===== config.mk =====
export PLATFORM = asap7
export DESIGN_NAME = the_demux_switch_2_flat
export DESIGN_NICKNAME = d
export VERILOG_FILES = /design/src/rtl/the_demux_switch_2_pkg.sv /design/src/rtl/the_demux_switch_2_if.sv /design/src/rtl/the_demux_switch_2_decoder.sv /design/src/rtl/the_demux_switch_2.sv /design/src/flat_wrapper.sv
export SDC_FILE = /design/constraint.sdc
export NUM_CORES = 1
export LEC_CHECK = 0
export BUFFER_PORTS_ARGS = -buffer_cell BUFx2_ASAP7_75t_R
export CAP_MARGIN = 15
export CORE_MARGIN = 1
export CORE_UTILIZATION = 30
export CORNER = WC
export CTS_CLUSTER_SIZE = 10
export DETAILED_ROUTE_END_ITERATION = 8
export PLACE_DENSITY = 0.58
export SLEW_MARGIN = 0
export SYNTH_ARGS = -nofsm -noshare
export SYNTH_HDL_FRONTEND = slang
export SYNTH_SLANG_ARGS = --single-unit

===== constraint.sdc =====
# times in ps, capacitances in fF
create_clock -name sys_clk -period 278 [get_ports sys_clk]
set_clock_uncertainty 10 [all_clocks]
set_input_delay 27.8 -clock sys_clk [delete_from_list [all_inputs] [get_ports sys_clk]]
set_output_delay 27.8 -clock sys_clk [all_outputs]
set_load 0.5 [all_outputs]

===== src/rtl/the_demux_switch_2_pkg.sv =====
// Shared CPU datapath definitions for the write-side register demux.
// Provides the default bus width, the register-index constants R0..R3 and
// the two-state commit FSM encoding.
// No ports (package). No configuration macros.
package cpu_pkg;

  localparam int CPU_DATA_W = 8;

  localparam logic [1:0] REG_R0 = 2'd0;
  localparam logic [1:0] REG_R1 = 2'd1;
  localparam logic [1:0] REG_R2 = 2'd2;
  localparam logic [1:0] REG_R3 = 2'd3;

  typedef enum logic {
    ST_IDLE   = 1'b0,
    ST_COMMIT = 1'b1
  } state_t;

endpackage


===== src/rtl/the_demux_switch_2_if.sv =====
// Bus interface of the write-side register demux.
// Signals:
//   I9, I8     destination select (MSB, LSB); {I9,I8} = 00..11 -> R0..R3
//   input_x    write data
//   wr_valid   write request
//   wr_ready   block can accept a write
//   wr_done    one-cycle commit pulse
//   output_R0..output_R3  working registers
//   wr_err     (only with DEMUX_R0_LOCK_EN) pulses when a write targets R0
// Modports: master = CPU control side, slave = the_demux_switch_2.
// Configuration macro: DEMUX_R0_LOCK_EN.
interface the_demux_switch_2_if #(
  parameter int DATA_W = 8
);

  logic              I9;
  logic              I8;
  logic [DATA_W-1:0] input_x;
  logic              wr_valid;
  logic              wr_ready;
  logic              wr_done;
  logic [DATA_W-1:0] output_R0;
  logic [DATA_W-1:0] output_R1;
  logic [DATA_W-1:0] output_R2;
  logic [DATA_W-1:0] output_R3;
`ifdef DEMUX_R0_LOCK_EN
  logic              wr_err;
`endif

  modport master (
    output I9, I8, input_x, wr_valid,
    input  wr_ready, wr_done, output_R0, output_R1, output_R2, output_R3
`ifdef DEMUX_R0_LOCK_EN
    , input wr_err
`endif
  );

  modport slave (
    input  I9, I8, input_x, wr_valid,
    output wr_ready, wr_done, output_R0, output_R1, output_R2, output_R3
`ifdef DEMUX_R0_LOCK_EN
    , output wr_err
`endif
  );

endinterface


===== src/rtl/the_demux_switch_2_decoder.sv =====
// the_demux_decoder: 2-to-4 one-hot write-enable decode of the held
// destination select, gated by the COMMIT state.
// Ports:
//   sel  [1:0]  held destination select
//   en          high while the FSM is in COMMIT
//   we   [3:0]  one-hot write enables for R0..R3 (all zero when en=0)
module the_demux_decoder
  import cpu_pkg::*;
(
  input  logic [1:0] sel,
  input  logic       en,
  output logic [3:0] we
);

  always_comb begin
    we = 4'b0000;
    if (en) begin
      unique case (sel)
        REG_R0:  we = 4'b0001;
        REG_R1:  we = 4'b0010;
        REG_R2:  we = 4'b0100;
        default: we = 4'b1000;
      endcase
    end
  end

endmodule


===== src/rtl/the_demux_switch_2.sv =====
// the_demux_switch_2: write-side counterpart of the 2-bit register-select
// mux. A write (input_x, {I9,I8}) is accepted with a valid/ready handshake,
// held for one cycle and committed into one of four working registers.
// Ports:
//   sys_clk  system clock, rising edge
//   sys_rst  synchronous active-high reset
//   bus      the_demux_switch_2_if.slave (select, data, handshake,
//            wr_done, output_R0..R3, optional wr_err)
// Configuration macro: DEMUX_R0_LOCK_EN -- R0 becomes read-only, writes to
// it complete the handshake but are discarded and raise wr_err.
module the_demux_switch_2
  import cpu_pkg::*;
#(
  parameter int                DATA_W  = CPU_DATA_W,
  parameter logic [DATA_W-1:0] RST_VAL = '0
) (
  input logic                  sys_clk,
  input logic                  sys_rst,
  the_demux_switch_2_if.slave  bus
);

  state_t            state;
  state_t            state_next;
  logic [DATA_W-1:0] hold_data;
  logic [1:0]        hold_sel;
  logic [3:0]        we_dec;
  logic [3:0]        we;
  logic [DATA_W-1:0] regs [4];
  logic              done_q;
  logic              accept;
  logic              commit;

  assign accept = bus.wr_valid && (state == ST_IDLE);
  assign commit = (state == ST_COMMIT);

  // State register
  always_ff @(posedge sys_clk) begin
    if (sys_rst) state <= ST_IDLE;
    else         state <= state_next;
  end

  // Next-state logic
  always_comb begin
    state_next = state;
    unique case (state)
      ST_IDLE:   if (bus.wr_valid) state_next = ST_COMMIT;
      ST_COMMIT: state_next = ST_IDLE;
      default:   state_next = ST_IDLE;
    endcase
  end

  // Output decode: ready straight from the state; done is registered so it
  // lines up with the register update and is suppressed when reset kills a
  // pending commit.
  always_comb begin
    bus.wr_ready = (state == ST_IDLE);
    bus.wr_done  = done_q;
  end

  always_ff @(posedge sys_clk) begin
    if (sys_rst) begin
      hold_data <= '0;
      hold_sel  <= REG_R0;
    end else if (accept) begin
      hold_data <= bus.input_x;
      hold_sel  <= {bus.I9, bus.I8};
    end
  end

  the_demux_decoder u_decoder (
    .sel (hold_sel),
    .en  (commit),
    .we  (we_dec)
  );

`ifdef DEMUX_R0_LOCK_EN
  logic err_q;

  // R0 is locked: its enable is dropped, the attempt is flagged instead.
  assign we = {we_dec[3:1], 1'b0};

  always_ff @(posedge sys_clk) begin
    if (sys_rst) err_q <= 1'b0;
    else         err_q <= commit && (hold_sel == REG_R0);
  end

  assign bus.wr_err = err_q;
`else
  assign we = we_dec;
`endif

  always_ff @(posedge sys_clk) begin
    if (sys_rst) done_q <= 1'b0;
    else         done_q <= commit;
  end

  always_ff @(posedge sys_clk) begin
    if (sys_rst) begin
      for (int i = 0; i < 4; i++) regs[i] <= RST_VAL;
    end else begin
      for (int i = 0; i < 4; i++) begin
        if (we[i]) regs[i] <= hold_data;
      end
    end
  end

  assign bus.output_R0 = regs[0];
  assign bus.output_R1 = regs[1];
  assign bus.output_R2 = regs[2];
  assign bus.output_R3 = regs[3];

endmodule

===== src/flat_wrapper.sv =====
// flat-port wrapper written by rule: the top's interface ports become plain ports
module the_demux_switch_2_flat import cpu_pkg::*;
#(
  parameter int                DATA_W  = CPU_DATA_W,
  parameter logic [DATA_W-1:0] RST_VAL = '0
)
  (sys_clk, sys_rst, bus_I9, bus_I8, bus_input_x, bus_wr_valid, bus_wr_ready, bus_wr_done, bus_output_R0, bus_output_R1, bus_output_R2, bus_output_R3);
  the_demux_switch_2_if #(.DATA_W(DATA_W)) bus_i ();
  input logic sys_clk;
  input logic sys_rst;
  input wire logic [$bits(bus_i.I9)-1:0] bus_I9;
  input wire logic [$bits(bus_i.I8)-1:0] bus_I8;
  input wire logic [$bits(bus_i.input_x)-1:0] bus_input_x;
  input wire logic [$bits(bus_i.wr_valid)-1:0] bus_wr_valid;
  output wire logic [$bits(bus_i.wr_ready)-1:0] bus_wr_ready;
  output wire logic [$bits(bus_i.wr_done)-1:0] bus_wr_done;
  output wire logic [$bits(bus_i.output_R0)-1:0] bus_output_R0;
  output wire logic [$bits(bus_i.output_R1)-1:0] bus_output_R1;
  output wire logic [$bits(bus_i.output_R2)-1:0] bus_output_R2;
  output wire logic [$bits(bus_i.output_R3)-1:0] bus_output_R3;
  assign bus_i.I9 = bus_I9;
  assign bus_i.I8 = bus_I8;
  assign bus_i.input_x = bus_input_x;
  assign bus_i.wr_valid = bus_wr_valid;
  assign bus_wr_ready = bus_i.wr_ready;
  assign bus_wr_done = bus_i.wr_done;
  assign bus_output_R0 = bus_i.output_R0;
  assign bus_output_R1 = bus_i.output_R1;
  assign bus_output_R2 = bus_i.output_R2;
  assign bus_output_R3 = bus_i.output_R3;
  the_demux_switch_2 #(.DATA_W(DATA_W), .RST_VAL(RST_VAL)) u_core (.sys_clk(sys_clk), .sys_rst(sys_rst), .bus(bus_i));
endmodule

### After elaboration in Yosys (flattened, before gate mapping)

Memory sizes are Yosys's and may differ from the RTL's.
Index checks and enable logic that the tools add are counted.

| word-level totals | value |
|---|---|
| register bits after elaboration | 12 |
| bits in latches | 0 |
| memory bits (writable) | 32 |
| ROM bits | 0 |
| bits of input ports | 13 |
| output and inout bits | 34 |
| logic and storage cells | 36 |
| memories kept | 1 |

| operators by class | value |
|---|---|
| add/sub/neg operators | 0 |
| $mul | 0 |
| div/mod/pow operators | 0 |
| order comparisons | 0 |
| equality and inequality tests | 2 |
| shift-type cells | 0 |
| multiplexer cells | 22 |
| bitwise operators | 5 |
| reductions and logical operators | 2 |

Memory list:

| name | depth | width | rd ports | clocked after memory_dff | wr ports | line | text |
|---|---|---|---|---|---|---|---|
| u_core.regs | 4 | 8 | 4 | 0 | 4 | the_demux_switch_2.sv:28 | `logic [DATA_W-1:0] regs [4];` |

Operator list:

| operator | number |
|---|---|
| 2-to-1 mux 8 bit | 4 |
| 2-to-1 mux 1 bit | 15 |
| case mux 4 bit (3 select lines) | 1 |
| 2-to-1 mux 4 bit | 1 |
| OR 1 bit | 4 |
| == test 2 x 1 -> 1 bit, second input constant | 1 |
| == test 2 bit, second input constant | 1 |
| logical NOT 2 bit | 1 |
| case mux 1 bit (2 select lines) | 1 |
| logical AND 1 bit | 1 |
| inverter 1 bit | 1 |

### Depth between registers and ports, before layout

Gate-level depths: netlist of the first run.

| logic depth | value |
|---|---|
| depth after elaboration | 7 |
| gate-level depth with buffers | 6 |
| depth with buffers taken out | 3 |

### Cells and area by module

A second synthesis of the first run with hierarchy kept.

| unflattened totals | value |
|---|---|
| cells, all modules | 239 |
| area total of the unflattened synthesis | 31.697 sq um |

By module, submodules not included:

| module | times used | cells each | area an instance (sq um) | sequential area each (sq um) |
|---|---|---|---|---|
| the_demux_switch_2 | 1 | 233 | 31.187 | 12.830 |
| the_demux_decoder | 1 | 6 | 0.510 | 0.000 |

### Worst setup path after synthesis of the first run

OpenSTA, ideal clock, no wires.

| timing | value |
|---|---|
| path type | reg-to-reg |
| start | register u_core.hold_sel[1] |
| end | memory u_core.regs[3][7] |
| data arrival time | 280.3 ps |
| data required time | 241.2 ps |
| slack | -39.2 ps |
| cell stages (with the launch flop) | 6 |
| buffers on the path | 2 |
| period minus slack after synthesis | 317.2 ps |
| cells stage by stage | DFFHQNx1 -> OR3x1 -> BUFx6f -> NAND2x1 -> OA211x2 -> BUFx6f |

RTL lines:

| item | line | text |
|---|---|---|
| from (decl) | the_demux_switch_2.sv:25 | `logic [1:0] hold_sel;` |
| from (signal assigned) | the_demux_switch_2.sv:66 | `hold_sel <= {bus.I9, bus.I8};` |
| to (decl) | the_demux_switch_2.sv:28 |  |

==> results of run 1 <==
[cell families (layout without fill, tap and decap cells)]
kind of cell    Yosys count  count (layout)  synth area share (%)
flops                    44              44                  46.2
simple gates             36              36                  12.2
buf+inv                  63             162                  14.3
compound gates           42              42                  27.3
[where the power goes]
| part | internal, uW | total [uW] | switching (uW) | leakage, uW |
|---|---|---|---|---|
| registers | 156 | 161 | 5.05 | 0.116 |
| logic | 27.2 | 50.1 | 22.5 | 0.344 |
| clock network | 73.1 | 125 | 51.8 | 0.0263 |
| total | 256 | 336 | 79.4 | 0.487 |
[placed cells by master, fill, tap and decap left out]
| master | Yosys | final |
|---|---|---|
| BUFx2 | 8 | 106 |
| DFFHQNx1 | 44 | 44 |
| INVx1 | 38 | 38 |
| AOI221x1 | 30 | 30 |
| AND2x2 | 15 | 15 |
| NAND2x1 | 11 | 11 |
| OA211x2 | 11 | 11 |
| BUFx3 | 13 | 8 |
| BUFx6f | 4 | 7 |
| OR3x2 | 0 | 2 |
| NAND2x2 | 2 | 2 |
| NOR2x1 | 2 | 2 |
| BUFx24 | 0 | 2 |
| AND2x4 | 1 | 1 |
| NOR2x2 | 1 | 1 |
| OR3x1 | 3 | 1 |
| AND4x1 | 1 | 1 |
| AOI211x1 | 1 | 1 |
| INVx5 | 0 | 1 |
[worst paths after layout]
kind              slack, ps  cells after the start           endpoint
hold reg to reg          74                      1  u_core.regs[3][4]
setup / recovery        -16                      4  u_core.regs[3][1]
hold / removal           21                      5      u_core.commit
setup reg to reg        -16                      4  u_core.regs[3][1]
[flip-flops by register name, indices dropped and copies added (netlist names)]
signal and count:
u_core.commit 1, u_core.regs 32, u_core.hold_data 8, u_core.hold_sel 2
u_core.bus.wr_done 1
[metal layers]
metal | routed length, um | track usage, %
M6 | 0 | 0
M5 | 17 | 1.41
M2 | 233 | 11.4
M3 | 240 | 8.15
M7 | 0 | 0
M4 | 41 | 2.28
[stage by stage]
| stage | hold WS, ps | utilization, % | power [uW] | area, sq um | setup TNS (ps) |
|---|---|---|---|---|---|
| 2_1_floorplan | 45.5 | - | 199 | 27.8 | -219 |
| 6_report | 21.0 | 42.0 | 336 | 38.0 | -228 |
| 3_3_place_gp | 54.0 | 35.7 | 208 | 32.3 | 0 |
| 3_5_place_dp | 54.2 | 35.7 | 208 | 32.3 | -2.40 |
| 4_1_cts | 0.364 | 39.4 | 333 | 35.6 | -256 |
| 5_1_grt | 17.8 | 42.0 | 345 | 38.0 | -522 |
[layout make-up]
type | count | area share [%]
well taps | 70 | 5.38
inverters | 38 | 4.38
flip-flops and latches | 44 | 33.8
clock buffers | 7 | 3.26
clock inverters | 1 | 0.269
repair buffers | 116 | 23.9
multi-input cells | 78 | 29.0
[critical path: stages, from the launching register on]
cell	delay, ps
DFFHQNx1	100
BUFx6f	39
OR3x1	56
BUFx6f	39
AOI221x1	23
[timing repair]
action	4_1_cts	5_1_grt
gates resized for setup	5	7
setup buffers	2	29
setup endpoints to repair	28	69
hold buffers	24	1
endpoints found under the hold margin	12	1
pin swaps	18	8
gates cloned	0	1
==> metrics.txt, run 1 <==
syn_nets=198; clock tree buffer depth=2; Root Buffer=BUFx2; failing checks=negative setup slack; area of all sequential standard cells=12.8 sq um; synth warn=1; Finished Layout Cells=354; vias per cell=5.47; Worst Setup Start Kind=flop; clk slew on worst S/H paths=67 ps; fin crit period=294 ps; Worst R2R Start=u_core.commit; FFs w/ async S/R, synth=0%; Layout Nets=296; drt pass-1 iters=2; Worst Slack Setup Final=-15.9 ps; crit path from=u_core.commit; largest cells by area after synthesis=DFFHQNx1 (46%), AOI221x1 (22%), INVx1 (6.0%); core outline area=90.3 sq um; fillers=475; synthesized area=27.8 sq um; DIE AREA=135 sq um; Synth cell types=16; most numerous cell in the Yosys netlist=DFFHQNx1; Initial Util=30.8%; Yosys top cell area share=46.2%; Initial DRC Count=33; first-pass GRT wire length=825 um; RSZ-0062 raised after global routing=yes; cell count after synthesis=185; # diodes=0; sequential fraction of the synthesis area=46.2%; Max-Cap Viols=0; CP required=327 ps; DRT Wirelength=531 um; Pleak=0.487 uW; vias in the first global route=1715; Power Dens Cells=8850 nW/um^2; dpl hpwl=384 um; cell row count=35; CTS buffer count=5; largest net degree at the start of global routing=32; Post-route DRC=0; dominant cell type by area after synthesis=DFFHQNx1; CP Capture Type=flop; Area Overhead vs Synth=36.7%; grt ovf=0; Total GRT Usage=4.72%; crit path DAT=343 ps; hold path startpoint=sys_rst; PortBufs=46; Setup Viol. Count Final=30; Rel. slew slack=71.3%; worst-margin pin slew=91.8 ps; Post-Place Cells=289; post-route ant nets=0; Die Ht=11.6 um; htree depth=2; Multi-input gate area=11.0 sq um; Synth top cells by count=DFFHQNx1 (44), INVx1 (38), AOI221x1 (30), AND2x2 (15), BUFx3 (13); CTS tree=done; Hold Violations, Final=0; outcome=finished with violations; gpl congestion=0.531; critical-path maximum fanout=7; Routed WL per cell=1.50 um; num ports=47; Max rail drop VDD=2.84 mV; Synth Register Bits=44; DIE WIDTH=11.6 um; Clock Latency Late Sink=84 ps; WS Path Type=reg2reg; Hold Path Class=in2reg; Syn Area/Cell=0.150 sq um; Sink Count=44; Tcrit/Tclk final=106%; DR vias=1938; Fmax achieved=3400 MHz; Slew Limit Fails=0; pre-CTS setup slack=-1.83 ps; layout cell share with drive strength beyond 1=54.9%; ys flop type=DFFHQNx1
Power figures use the tool's default switching activity.
==> run 2: changes to the inputs <==
PLACE_DENSITY = default   (was 0.58)
PLACE_DENSITY_LB_ADDON = 0.12   (was default)
clock period = 350 ps   (was 278 ps; I/O delays follow)
==> run 2 against run 1 <==
The run now ends clean. Highest routed layer unchanged. First-iteration DRC count up 6.1%. Final area shrank 13%. Critical path depth decreased by 1. Routed wire length grew 3.2%.
==> metrics.txt, run 2 (same netlist as run 1, synthesis figures left out) <==
largest net degree at the start of global routing=22; setup TNS=0 ps; clock tree buffer depth=2; Slew Limit Fails=0; DIE AREA=135 sq um; outcome=completed; drt pass-1 iters=3; cell row count=35; Worst path slowest cell=DFFHQNx1; core outline area=90.3 sq um; Routed WL per cell=1.81 um; Hold Path Class=in2reg; Hold Violations, Final=0; total power=216 uW; DR vias=1713; most common cell after layout, fill and taps aside=BUFx2; Total GRT Usage=5.18%; Setup Viol. Count Final=0; vias in the first global route=1717; Routed M3 length=251 um; first-pass GRT wire length=878 um; Root Buffer=BUFx2; Tcrit/Tclk final=93.8%; r2r worst-path depth=3; num ports=47; Initial DRC Count=35; Biggest register=u_core.regs; worst-margin pin slew=130 ps; htree depth=2; routed wl M4=27 um; Clock Latency Late Sink=81 ps; CP required=397 ps; gpl congestion=0.542; dpl hpwl=415 um; Area after DPL=31.5 sq um; cts repair resizes=0; Fmax achieved=3050 MHz; flop-to-flop setup slack=22 ps; Max-Cap Viols=0; max FFs per register=32; CP Capture Type=flop; DRT Wirelength=548 um; CP Cell Sequence=OR3x1, BUFx2, AOI221x1; crit path DAT=375 ps; biggest regs=u_core.regs: 32 flops, u_core.hold_data: 8 flops, u_core.hold_sel: 2 flops; Worst Setup Start Kind=flop; Post-route DRC=0; clk slew on worst S/H paths=60 ps; post-route ant nets=0; Power Dens Cells=6540 nW/um^2; layout cell share with drive strength beyond 1=44.0%; Max rail drop VDD=1.93 mV; Hold Path Stages=3; Sink Count=44; # diodes=0; critical-path maximum fanout=8; most frequent cells in the layout=BUFx2 (69), DFFHQNx1 (44), INVx1 (38); grt ovf=0; PortBufs=46; DRT M2 WL=242 um; Rel. slew slack=59.4%; Pleak=0.387 uW; RSZ-0062 raised after global routing=no; largest stage delay on the critical path=138 ps; DIE WIDTH=11.6 um; vias per cell=5.67; cell area after layout=33.0 sq um; Area Overhead vs Synth=18.6%; Die Ht=11.6 um; Layout Nets=244; fin crit period=328 ps; Initial Util=30.8%; WS Path Type=reg2reg; CTS buffer count=5; CTS tree=done
==> run 2: cell types whose count changed in the layout (fill, tap and decap cells not counted), sizes merged <==
cell,previous run,this run
INV,39,38
BUF,123,72
==> run 2: metal layers <==
metal | part of all wire (%) | vias to the layer above | GRT usage [%]
M1 | - | 702 | -
M2 | 44 | 905 | 11.5
M3 | 46 | 75 | 9.98
M4 | 4.9 | 31 | 1.92
M5 | 4.7 | 0 | 2.02
M6 | 0 | 0 | 0
M7 | 0 | - | 0
==> run 2: metrics by stage <==
stage | hold WS, ps | util [%] | instances | worst slack (ps)
after floorplan | 52.7 | - | 185 | 32.8
after CTS | 5.44 | 36.5 | 302 | 21.5
after global placement | 74.5 | 34.9 | 283 | 38.4
final | 8.89 | 36.5 | 302 | 21.9
after global routing | 0.178 | 36.5 | 302 | 11.0
after detailed placement | 75.1 | 34.9 | 283 | 33.6
==> run 2: area by class of cell <==
cell class | count | area, sq um
Fill cell | 442 | 57.4
Multi-Input combinational cell | 78 | 11.0
Timing Repair Buffer | 64 | 4.81
Tap cell | 70 | 2.04
Clock buffer | 8 | 0.627
Inverter | 38 | 1.66
Sequential cell | 44 | 12.8
==> run 2: what timing repair did <==
action,4_1_cts,5_1_grt
setup buffers,0,0
hold buffers,11,0
hold endpoints to repair,22,0
==> run 2: path summary, 6_finish.rpt <==
kind	start	endpoint
setup / recovery	u_core.commit	u_core.regs[3][3]
hold / removal	bus_I9	u_core.hold_sel[1]
setup reg to reg	u_core.commit	u_core.regs[3][3]
hold reg to reg	u_core.regs[2][0]	u_core.regs[2][0]
==> run 2: power breakdown <==
part	total (uW)	switching (uW)	internal, uW
Clock	56.0	36.1	19.8
Sequential	129	5.09	124
Combinational	30.8	15.4	15.2
Total	216	56.6	159
==> run 2: worst max-delay path, delay by kind of cell, from the launching register on <==
kind                   cells  cell delay (ps)
AND/OR/NAND/NOR            1               73
flip-flops                 1              138
AO/OA/AOI/OAI              1               27
buffers and inverters      1               54
